### config.mk
export PLATFORM = ihp-sg13g2
export DESIGN_NAME = gate_share_arbiter
export DESIGN_NICKNAME = d
export VERILOG_FILES = /design/src/rtl/gate_share_arbiter.sv
export SDC_FILE = /design/constraint.sdc
export NUM_CORES = 1
export LEC_CHECK = 0
export ABC_AREA = 1
export BUFFER_PORTS_ARGS = -buffer_cell sg13g2_buf_2
export CAP_MARGIN = 5
export CORE_MARGIN = 20
export CORE_UTILIZATION = 35
export DETAILED_ROUTE_END_ITERATION = 6
export SLEW_MARGIN = 20
export SYNTH_ARGS = -nofsm -noshare
export SYNTH_HDL_FRONTEND = slang
export SYNTH_SLANG_ARGS = --single-unit
### constraint.sdc
create_clock -name clk -period 1.7 [get_ports clk]
set_input_delay 0.255 -clock clk [delete_from_list [all_inputs] [get_ports clk]]
set_output_delay 0.255 -clock clk [all_outputs]
set_load 0.005 [all_outputs]
### src/rtl/gate_share_arbiter.sv
// Four requesters time-share one WIDTH-bit inverter through a round-robin arbiter
// and a one-deep result register. Define GATE_SHARE_STATS_EN to add the txn_count port.
module gate_share_arbiter #(
    parameter int WIDTH = 8
) (
    input  logic                 clk,
    input  logic                 rst,
    input  logic [3:0]           req,
    input  logic [4*WIDTH-1:0]   req_data,
    output logic [3:0]           gnt,
    output logic                 out_valid,
    output logic [WIDTH-1:0]     out_data,
    output logic [1:0]           out_id,
    input  logic                 out_ready
`ifdef GATE_SHARE_STATS_EN
    ,
    output logic [15:0]          txn_count
`endif
);

    typedef enum logic {
        EMPTY = 1'b0,
        FULL  = 1'b1
    } state_t;

    state_t     state, state_nxt;
    logic [1:0] ptr;
    logic [1:0] gnt_id;
    logic       gnt_any;
    logic       slot;

    always_comb begin
        gnt       = '0;
        gnt_id    = ptr;
        gnt_any   = 1'b0;
        state_nxt = state;
        slot      = (state == EMPTY) || out_ready;
        // Scan from the far end so the requester nearest ptr overwrites and wins.
        if (!rst && slot) begin
            for (int k = 3; k >= 0; k--) begin
                if (req[ptr + 2'(k)]) begin
                    gnt_id  = ptr + 2'(k);
                    gnt_any = 1'b1;
                end
            end
        end
        if (gnt_any) gnt[gnt_id] = 1'b1;
        case (state)
            EMPTY:   if (gnt_any) state_nxt = FULL;
            FULL:    if (out_ready && !gnt_any) state_nxt = EMPTY;
            default: state_nxt = EMPTY;
        endcase
    end

    always_ff @(posedge clk) begin
        if (rst) begin
            state    <= EMPTY;
            ptr      <= 2'd0;
            out_data <= '0;
            out_id   <= 2'd0;
        end else begin
            state <= state_nxt;
            if (gnt_any) begin
                ptr      <= gnt_id + 2'd1;
                out_data <= ~req_data[gnt_id*WIDTH +: WIDTH];
                out_id   <= gnt_id;
            end
        end
    end

    assign out_valid = (state == FULL);

`ifdef GATE_SHARE_STATS_EN
    logic [15:0] txn_cnt;

    always_ff @(posedge clk) begin
        if (rst)
            txn_cnt <= 16'd0;
        else if (out_valid && out_ready && txn_cnt != 16'hFFFF)
            txn_cnt <= txn_cnt + 16'd1;
    end

    assign txn_count = txn_cnt;
`endif

endmodule

Yosys cells after proc, flatten, opt, wreduce, memory -nomap -nowiden
Cells that the tools add are included.
- $add $sub $neg: 4
- $mul: 0
- divide/modulo/power cells: 0
- $lt $le $gt $ge: 6
- eq/ne operators: 0
- shifts and indexed selects: 1
- muxes and demuxes: 24
- bitwise gates (word level): 2
- reduce and logical (&&, ||, !) cells: 6
- operators with widths (cell ; count):
    variable part select 32 x 6 -> 8 bit ; 1
    < comparator 2 x 3 -> 1 bit, second input constant ; 5
    2-to-1 mux 1 bit ; 12
    2-to-1 mux 2 bit ; 5
    binary-select mux 1 bit (select 2 bit) ; 4
    inverter 8 bit ; 1
    adder 2 x 1 -> 2 bit, second input constant ; 2
    adder 2 bit, second input constant ; 2
    2-to-1 mux 4 bit ; 1
    logical AND 1 bit ; 3
    demux 1 bit (select 2 bit) ; 1
    greater-or-equal comparator 2 x 1 -> 1 bit, second input constant ; 1
    logical NOT 1 bit ; 2
    case mux 1 bit (2 select lines) ; 1
    logical OR 1 bit ; 1
    inverter 1 bit ; 1
- register bits: 13
- bits in latches: 0
- memory bits (writable): 0
- ROM bits: 0
- input port bits: 39
- output and inout bits: 15
- word-level logic and storage cells: 47
- memories: 0

Logic depth before layout (Yosys ltp)
Gate-level depths: netlist (run 1).
- word-level depth: 13
- gate-level depth with buffers: 17
- depth with buffers taken out: 15

Worst setup path after synthesis (run 1)
Ideal clock, no wire load.
- path type: reg-to-output
- from: reg ptr[0]
- to: out gnt[3]
- arrival: 1.019 ns
- setup slack: 0.426 ns
- stages on the path, launching flop included: 12
- cell sequence: dfrbpq_1 > buf_8 > inv_4 > nand2_1 > nand2_2 > and2_1 > nor2_1 > o21ai_1 > a21oi_2 > buf_8 > nand2_1 > nor2_1
- longest elaborated chain between the ends: 13
- elaborated cells on any way between the ends: 27
- classes of those cells: add/sub: 3; order compare: 2; mux: 21; reduce/logical: 1
- ends and longest elaborated chain (item ; RTL line ; source):
    start: declaration ; 27 ; logic [1:0] ptr;
    start signal: assignment ; 64 ; ptr <= gnt_id + 2'd1;
    adder 2 bit ; 41, 42 ;
    binary-select mux 1 bit (select 2 bit) ; 41 ; if (req[ptr + 2'(k)]) begin
    2-to-1 mux 1 bit (not written as such) ; 41 ;
    2-to-1 mux 2 bit (4 in a row) ; 41 ;
    2-to-1 mux 2 bit ; 39 ; if (!rst && slot) begin
    < comparator 2 x 3 -> 1 bit (not written as such) / greater-or-equal comparator 2 x 1 -> 1 bit (equally long branches) ; 47 ; if (gnt_any) gnt[gnt_id] = 1'b1;
    logical AND 1 bit (not written as such) ; 47 ;
    2-to-1 mux 1 bit (not written as such) ; 47 ;
    demux 1 bit (select 2 bit) ; 47 ;
    2-to-1 mux 4 bit * ; 47 ;
    end: declaration ; 10 ; output logic [3:0] gnt,
Mark *: on every way between the ends. The rest lies on a longest branch, timed or not. The select of a mux whose other input is x is not followed.

Worst setup path in the final report (run 1)
- from: reg ptr[0]
- to: out gnt[2]
Same word-level chain as after synthesis.

==> results of run 1 <==
==> report_power, final <==
part	internal (mW)	switching [mW]
Combinational	0.127	0.168
Sequential	0.472	0.0193
Clock	0.0671	0.0736
Total	0.667	0.261
==> cells by family after synthesis <==
family                    after synthesis
other                                   1
buffers and inverters                  13
DFF                                    13
AOI/OAI and AO/OA                      18
xor gates and xnor gates                2
and+or+nand+nor                       120
==> per-stage QoR <==
stage               power, mW  cells  util, %  setup TNS [ns]  hold WS, ns
finish                 0.9281    245    49.04               0       0.2278
global route           0.9842    245    49.04       -0.002171       0.2364
CTS                    0.9246    243    48.50               0       0.2288
detailed placement     0.7847    239    47.54               0       0.2934
global placement       0.7839    239    47.54               0       0.2895
floorplan              0.6794    179        -               0       0.2840
==> repair_timing <==
item | 4_1_cts | 5_1_grt
setup buffers | 0 | 2
hold buffers | 0 | 0
setup endpoints to repair | 1 | 3
pin swaps | 0 | 4
resized for setup | 1 | 5
==> registers in the layout, summed over array words and instances (netlist names) <==
name       cells
out_id         2
out_valid      1
ptr            2
out_data       8
==> final cells by class <==
cell class | instances | area share (%)
clock buffers | 3 | 1.672
clock inverters | 1 | 0.2091
inverters | 9 | 2.160
multi-input cells | 140 | 45.58
flip-flops and latches | 13 | 24.60
tie cells | 13 | 3.624
repair buffers | 66 | 22.16
==> final timing paths <==
| path | start | to | depth (start not counted) |
|---|---|---|---|
| worst max-delay path | ptr[0]$_SDFFE_PP0P_ | gnt[2] | 11 |
| worst min register to register | out_data[7]$_SDFFE_PP0P_ | out_data[7]$_SDFFE_PP0P_ | 2 |
| worst max register to register | ptr[0]$_SDFFE_PP0P_ | out_data[6]$_SDFFE_PP0P_ | 16 |
| worst min-delay path | rst | out_id[1]$_SDFFE_PP0P_ | 2 |
==> cells in the final DEF, fill, tap and decap left out <==
cell and n:
xor2_1 1, nor4_1 1, nor2_2 4, dfrbpq_1 11
buf_1 12, nor3_1 3, nor2b_1 11, o21ai_1 2
nor2_1 20, nand3_1 25, tiehi 13, buf_2 54
inv_4 1, inv_1 8, nand2_1 49, nand2_2 6
xnor2_1 1, buf_4 3, inv_2 1, a21oi_2 2
and2_1 1, a21oi_1 14, dfrbpq_2 2
==> routing by layer <==
metal	track usage (%)	wire, µm	part of all wire [%]	up-vias
Metal1	-	-	-	693
Metal2	12.87	2715	54	520
Metal3	9.338	2284	45	10
Metal4	0	31	0.62	0
Metal5	0	0	0	-
==> impl_metrics.toml, run 1 <==
[critical_path]
critPathCaptureType = "output port"
critPathArrivalTime_ns = 1.30
worst-endpoint-required_ns = 1.44
worst-path-max-fanout = 7
cpPeakStageDelay_ns = 0.24
path_cells = "buf_2 > xor2_1 > nand2_1 > nand2_1 > nand2_1 > nand2_2 > nand3_1 > nand2_2 > nand2_2 > nor2_2 > buf_2"
path_delay_family = "simple AND/OR/NAND/NOR gates"
path_class = "reg2out"
slowest_stage = "dfrbpq_2"
start_kind = "register"
path_buf_inv = 2
worst-r2r-setup-slack_ns = 0.22

[synthesis]
synth_top_area_cell = "dfrbpq_1"
ys.flop_type = "dfrbpq_1"
netlist_area_mm2 = 0.001945
yosysSeqAreaShare_pct = 32.74
ys_types = 22
synth_warnings = 1
synthMuxAreaShare_pct = 0
synth_most_common_cell = "nand2_1"
yosysTopAreaCellShare_pct = 32.74
synth_comb_area_leader = "simple AND/OR/NAND/NOR gates"
avgSynthCellArea_um2 = 11.65
synth_compound_area_share_pct = 8.955
synth_xor_area_share_pct = 1.493
synth_common_cells = "51 x nand2_1, 25 x nand3_1, 21 x nor2_1, 14 x a21oi_1, 13 x dfrbpq_1"
synth_cells = 167
ys_top_cells_by_area = "dfrbpq_1 33%, nand2_1 19%, nand3_1 12%, nor2_1 7.8%, a21oi_1 6.5%"
synthSimpleGateAreaFrac_pct = 50.00
ys_seq_elements = 13

[clock_network]
cts_tree = "built"
clock-sinks = 13
htreeDepth = 1
clock_path_buffers = 2
clock_latency_ns = 0.18
cts_root_buf = "buf_4"
path_clk_slew_ns = 0.06
cts_buffers = 3

[detailed_routing]
drt_wl_total_um = 5031
routedWlPerCell_um = 20.53
ant_nets = 0
drcViolationCount = 0
vias = 1223
first_iter_violations = 25
drt-pass1-iter-count = 4
viasPerCell = 4.992

[sta]
post-route-period-util_pct = 91.51
rsz0062_at_grt = "true"
setup_viol = 0
setup_ws_ns = 0.1443
maxSlewViolCount = 0
hold_viol = 0
fin_crit_ns = 1.556
tightestPinTransition_ns = 0.2017
slew_headroom_pct = 91.96
fin_skew_ns = 0.009252
fmax_mhz = 642.8
fanout_violations = 0

[grt]
grt_overflow = 0
grt_pass1_vias = 1345
grt_max_degree = 9
antenna_found_initial = 0
grt_pass1_wl_um = 7790
grt_util_all_layers_pct = 5.450

[final_layout]
nets = 285
design_area_mm2 = 0.002604
diodes = 0
regArea_um2 = 640.5
area_delta_synth_final_pct = 33.86
multi_input_area_mm2 = 0.001187
drive_gt1_share_pct = 29.80
nFillCells = 373

[floorplanning]
start_util_pct = 36.64
tap_cells = 0
fp.dieH_um = 114.5
core_mm2 = 0.005309
die_area_mm2 = 0.01312
die_w_um = 114.5
row_count = 19
io_pins = 54

[power]
p_leak_nw = 173.0
p_per_area_mw_per_mm2 = 356.4
ir_drop_uv = 8373

[place]
dp_slack_ns = 0.1614
place_area_mm2 = 0.002524
place.gp.congestion = 0.5534
dp_hpwl_um = 4260
port_buffers = 53

[min_path]
hold_path_class = "in2reg"

[status]
status = "finished clean"

[flow_run]
max_cap_viol_count = 0
No activity file was read; power rests on OpenSTA's default activity.
==> run 2, diff against run 1 <==
==> constraint.sdc (replaced) <==
create_clock -name clk -period 1.5 [get_ports clk]
set_input_delay 0.225 -clock clk [delete_from_list [all_inputs] [get_ports clk]]
set_output_delay 0.225 -clock clk [all_outputs]
set_load 0.005 [all_outputs]
==> run 2 against run 1 <==
  * The run now ends with setup timing unresolved
  * Critical path depth down 1
  * Power up 24%
  * Worst setup slack lost 0.21 ns
  * Register-to-register slack got worse by 0.26 ns
  * Global-route usage up 0.19 points
  * Highest routed layer unchanged
  * Non-clock buffer count increased by 18
  * Combinational power rose by 49%
==> impl_metrics.toml, run 2 (synthesis results as in run 1) <==
[clock_network]
cts_buffers = 3
clock_latency_ns = 0.17
path_clk_slew_ns = 0.05
clock_path_buffers = 2
cts_tree = "built"
cts_root_buf = "buf_4"
clock-sinks = 13
htreeDepth = 1

[grt]
grt_pass1_vias = 1350
grt_overflow = 0
grt_util_all_layers_pct = 5.645
grt_pass1_wl_um = 8200
antenna_found_initial = 0
grt_max_degree = 9

[final_layout]
design_area_mm2 = 0.002912
area_delta_synth_final_pct = 49.72
largest_register_ffs = 8
diodes = 0
post-route-util_pct = 54.85
reg_top3 = "out_data x8, out_id x2, ptr x2"
largest-register = "out_data"
nets = 303
final_common_cell = "buf_2"
drive_gt1_share_pct = 41.44
final_cell_mix = "60 x buf_2, 37 x nand2_1, 25 x nand3_1, 19 x buf_1, 18 x nand2_2"

[status]
status = "complete, but fails checks"
violations = "setup timing"

[floorplanning]
tap_cells = 0
die_area_mm2 = 0.01312
core_mm2 = 0.005309
io_pins = 54
row_count = 19
die_w_um = 114.5
start_util_pct = 36.64
fp.dieH_um = 114.5

[sta]
tightestPinTransition_ns = 0.2032
setup_viol = 7
hold_viol = 0
setup_ws_ns = -0.06504
setup-tns-final_ns = -0.3116
maxSlewViolCount = 0
fmax_mhz = 639.0
fin_crit_ns = 1.565
post-route-period-util_pct = 104.3
rsz0062_at_grt = "true"
slew_headroom_pct = 91.89
worst_hold_slack_ns = 0.2548
fanout_violations = 0
fin_skew_ns = 0.001931

[detailed_routing]
vias = 1285
drt_wl_total_um = 5380
drcViolationCount = 0
viasPerCell = 4.886
ant_nets = 0
drt-pass1-iter-count = 4
routedWlPerCell_um = 20.46
first_iter_violations = 45

[critical_path]
critPathArrivalTime_ns = 1.34
r2r-start = "ptr[0]$_SDFFE_PP0P_"
worst-path-max-fanout = 7
path_class = "reg2out"
crit_end = "gnt[2]"
reg2reg_depth = 14
startpoint = "ptr[0]$_SDFFE_PP0P_"
critPathCaptureType = "output port"
start_kind = "register"
worst_r2r_endpoint = "out_data[2]$_SDFFE_PP0P_"
worst-r2r-setup-slack_ns = -0.04
worst-endpoint-required_ns = 1.27

[place]
port_buffers = 53
place_area_mm2 = 0.002547
dp_hpwl_um = 4354
place.gp.congestion = 0.5565

[min_path]
hold_path_startpoint = "req_data[8]"
hold_path_class = "in2reg"

[flow_run]
max_cap_viol_count = 0

[power]
ir_drop_uv = 5794
p_per_area_mw_per_mm2 = 394.0
p_leak_nw = 164.6
power_mw = 1.147
-- run 2: cell count changes in the layout (fill, tap and decap cells not counted), moves of 3 or more --
cell,before,now
nand2_2,6,18
buf_2,54,60
a21oi_2,2,5
nor2_1,20,13
nand2_1,49,37
a21oi_1,14,11
buf_1,12,19
nor2_2,4,11
buf_8,0,4
-- run 2: metal layers --
layer	wire [µm]	vias to the layer above	share of wire, %	global-route usage, %
Metal1	-	733	-	-
Metal2	3052	541	57	14.30
Metal3	2249	11	42	8.942
Metal4	78	0	1.4	0
Metal5	0	-	0	0
-- run 2: how the worst min path moves through the flow --
stage | to | depth (start not counted)
finish | out_data[0]$_SDFFE_PP0P_ | 4
global route | out_data[0]$_SDFFE_PP0P_ | 4
CTS | out_data[0]$_SDFFE_PP0P_ | 4
detailed placement | out_data[7]$_SDFFE_PP0P_ | 2
global placement | out_data[7]$_SDFFE_PP0P_ | 2
floorplan | out_id[1]$_SDFFE_PP0P_ | 1
-- run 2: cell type report --
type | count | area [µm²]
clock buffers | 3 | 43.55
fillers | 327 | 2397
flip-flops and latches | 13 | 640.5
clock inverters | 1 | 5.443
inverters | 9 | 56.25
repair buffers | 84 | 791.1
tie cells | 13 | 94.35
multi-input cells | 140 | 1281
-- run 2: timing repair --
item                                    CTS  global route
gates resized for setup                  10            34
endpoints found under the hold margin     0             0
hold buffers                              0             0
setup buffers                            10            10
endpoints found under the setup margin    5            13
pin swaps                                 7            11
-- run 2: through the flow --
step,worst slack [ns],instances
2_1_floorplan,0.2560,179
3_3_place_gp,0.05677,242
3_5_place_dp,0.009469,242
4_1_cts,-0.003844,256
5_1_grt,-0.1707,263
6_report,-0.06504,263
-- run 2: worst max-delay path: stages (launching register included) --
cell and delay [ns]:
dfrbpq_2 0.25, xnor2_1 0.16, buf_1 0.10, and2_2 0.11, nor2_2 0.04, nand2_2 0.05, nand3_1 0.12, nand2_2 0.11
nand2_2 0.07, nor2_2 0.06, buf_2 0.09
-- run 2: power breakdown --
part           switching [mW]  total (mW)  internal (mW)
combinational           0.227       0.441          0.214
clock                  0.0715       0.147         0.0757
sequential             0.0230       0.559          0.536
total                   0.322        1.15          0.825
==> run 3, diff against run 2 <==
--- a/config.mk
+++ b/config.mk
@@ -11,6 +11,7 @@
 export CORE_MARGIN = 20
 export CORE_UTILIZATION = 35
 export DETAILED_ROUTE_END_ITERATION = 6
+export PLACE_DENSITY = 0.61
 export SLEW_MARGIN = 20
 export SYNTH_ARGS = -nofsm -noshare
 export SYNTH_HDL_FRONTEND = slang
==> run 3 against run 2 <==
  * Clock-buffer cell count unchanged
  * Worst setup slack improved by 0.032 ns
  * Critical path type unchanged
  * Largest power group unchanged
  * Hold slack got worse by 0.00083 ns
  * Design area increased by 3.0%
  * Global-route usage about the same
  * The flow still finishes with violations (setup timing)
  * Largest cell class unchanged
==> impl_metrics.toml, run 3 (synthesis results as in run 1) <==
[min_path]
hold_path_class = "in2reg"
hold_depth = 4
hold_end = "out_data[6]$_SDFFE_PP0P_"
hold_path_startpoint = "req_data[14]"

[place]
dp_hpwl_um = 4349
place.gp.congestion = 0.5767
port_buffers = 53
dp_slack_ns = -0.02636
place_area_mm2 = 0.002566

[critical_path]
start_kind = "register"
critPathArrivalTime_ns = 1.31
critPathCaptureType = "output port"
reg2reg_depth = 13
worst-path-max-fanout = 8
path_class = "reg2out"
r2r-start = "ptr[0]$_SDFFE_PP0P_"
worst-endpoint-required_ns = 1.27
worst_r2r_endpoint = "out_data[1]$_SDFFE_PP0P_"
worst-r2r-setup-slack_ns = 0

[grt]
antenna_found_initial = 0
grt_util_all_layers_pct = 5.669
grt_pass1_vias = 1363
grt_pass1_wl_um = 8157
grt_max_degree = 9
grt_overflow = 0

[clock_network]
htreeDepth = 1
clock_path_buffers = 2
path_clk_slew_ns = 0.05
clock_latency_ns = 0.17
cts_buffers = 3
clock-sinks = 13
hold_buffers = 0
cts_tree = "built"
cts_root_buf = "buf_4"

[final_layout]
final_cell_mix = "60 x buf_2, 34 x nand2_1, 25 x nand3_1, 21 x nand2_2, 19 x buf_1"
final_common_cell = "buf_2"
area_delta_synth_final_pct = 54.20
reg_top3 = "out_data x8, out_id x2, ptr x2"
largest-register = "out_data"
largest_register_ffs = 8
drive_gt1_share_pct = 43.56
design_area_mm2 = 0.002999
nFillCells = 327
diodes = 0
nets = 304

[sta]
fin_skew_ns = 0.003472
fmax_mhz = 652.5
hold_viol = 0
rsz0062_at_grt = "true"
setup_ws_ns = -0.03268
setup_viol = 4
slew_headroom_pct = 92.18
maxSlewViolCount = 0
fin_crit_ns = 1.533
setup-tns-final_ns = -0.1019
fanout_violations = 0
tightestPinTransition_ns = 0.1961
post-route-period-util_pct = 102.2

[power]
power_switching_mw = 0.3351
p_per_area_mw_per_mm2 = 394.3
p_leak_nw = 160.6
switching_share_pct = 28.34
seqPwrFrac_pct = 47.3
ir_drop_uv = 2167
clkPwrFrac_pct = 12.7
intPower_mw = 0.8472
comb_power_share_pct = 40.0

[detailed_routing]
ant_nets = 0
routedWlPerCell_um = 20.81
drt_wl_total_um = 5493
wl_metal2_um = 2993
viasPerCell = 4.920
metal3_length_um = 2463
route.metal4.wl_um = 36
drt-pass1-iter-count = 4
vias = 1299
first_iter_violations = 31
drcViolationCount = 0

[floorplanning]
die_w_um = 114.5
tap_cells = 0
start_util_pct = 36.64
io_pins = 54
die_area_mm2 = 0.01312
row_count = 19
fp.dieH_um = 114.5
core_mm2 = 0.005309

[status]
status = "complete, but fails checks"
violations = "setup timing"

[flow_run]
max_cap_viol_count = 0
run 3: changes by cell type in the layout (fill, tap and decap cells not counted), moves of 2 or more:
cell	delta
a21oi_1	-4
a21oi_2	+4
nand2_1	-3
nand2_2	+3
nor2_1	+2
nor2_2	-2
run 3: how the worst max path moves through the flow:
stage,start,to
5_1_grt,ptr[0]$_SDFFE_PP0P_,gnt[0]
3_3_place_gp,ptr[0]$_SDFFE_PP0P_,out_data[3]$_SDFFE_PP0P_
6_report,ptr[0]$_SDFFE_PP0P_,gnt[0]
2_1_floorplan,ptr[0]$_SDFFE_PP0P_,gnt[3]
4_1_cts,ptr[0]$_SDFFE_PP0P_,gnt[3]
3_5_place_dp,ptr[0]$_SDFFE_PP0P_,out_data[3]$_SDFFE_PP0P_
run 3: repair_timing:
action,CTS,global route
setup buffers,9,8
gates resized for setup,13,39
setup endpoints to repair,10,12
pin swaps,2,19
run 3: power groups by stage:
stage / registers [mW] / clock network (mW) / logic, mW
after floorplan: 0.558 / 0 / 0.212
after global placement: 0.564 / 0 / 0.338
after detailed placement: 0.565 / 0 / 0.337
after CTS: 0.560 / 0.155 / 0.385
after global routing: 0.563 / 0.170 / 0.521
final: 0.560 / 0.150 / 0.473
run 3: critical path, stage by stage (launching register included):
cell and delay, ns:
dfrbpq_2 0.26, xnor2_1 0.19, and2_1 0.14, nor2_1 0.04, o21ai_1 0.05, a21oi_2 0.14
inv_2 0.07, nand2_2 0.06, nor2_1 0.07, buf_2 0.10
run 3: layer usage:
layer   share of wire (%)  GRT usage [%]  vias up
Metal2                 54          13.40      557
Metal5                  0              0        -
Metal1                  -              -      734
Metal4               0.66              0        0
Metal3                 45          9.706        8
run 3: metrics by stage:
| step | cells | util, % | total power [mW] | hold WS (ns) |
|---|---|---|---|---|
| 2_1_floorplan | 179 | - | 0.7699 | 0.2777 |
| 3_3_place_gp | 244 | 48.33 | 0.9018 | 0.2934 |
| 3_5_place_dp | 244 | 48.33 | 0.9020 | 0.2892 |
| 4_1_cts | 257 | 52.02 | 1.100 | 0.2496 |
| 5_1_grt | 264 | 56.49 | 1.254 | 0.2536 |
| 6_report | 264 | 56.49 | 1.183 | 0.2539 |
run 3: layout make-up:
cell class | count | area, µm² | share of cell area [%]
Clock inverter | 1 | 5.443 | 0.1815
Tie cell | 13 | 94.35 | 3.146
Inverter | 9 | 56.25 | 1.875
Clock buffer | 3 | 43.55 | 1.452
Sequential cell | 13 | 638.7 | 21.29
Timing Repair Buffer | 85 | 845.5 | 28.19
Multi-Input combinational cell | 140 | 1315 | 43.86
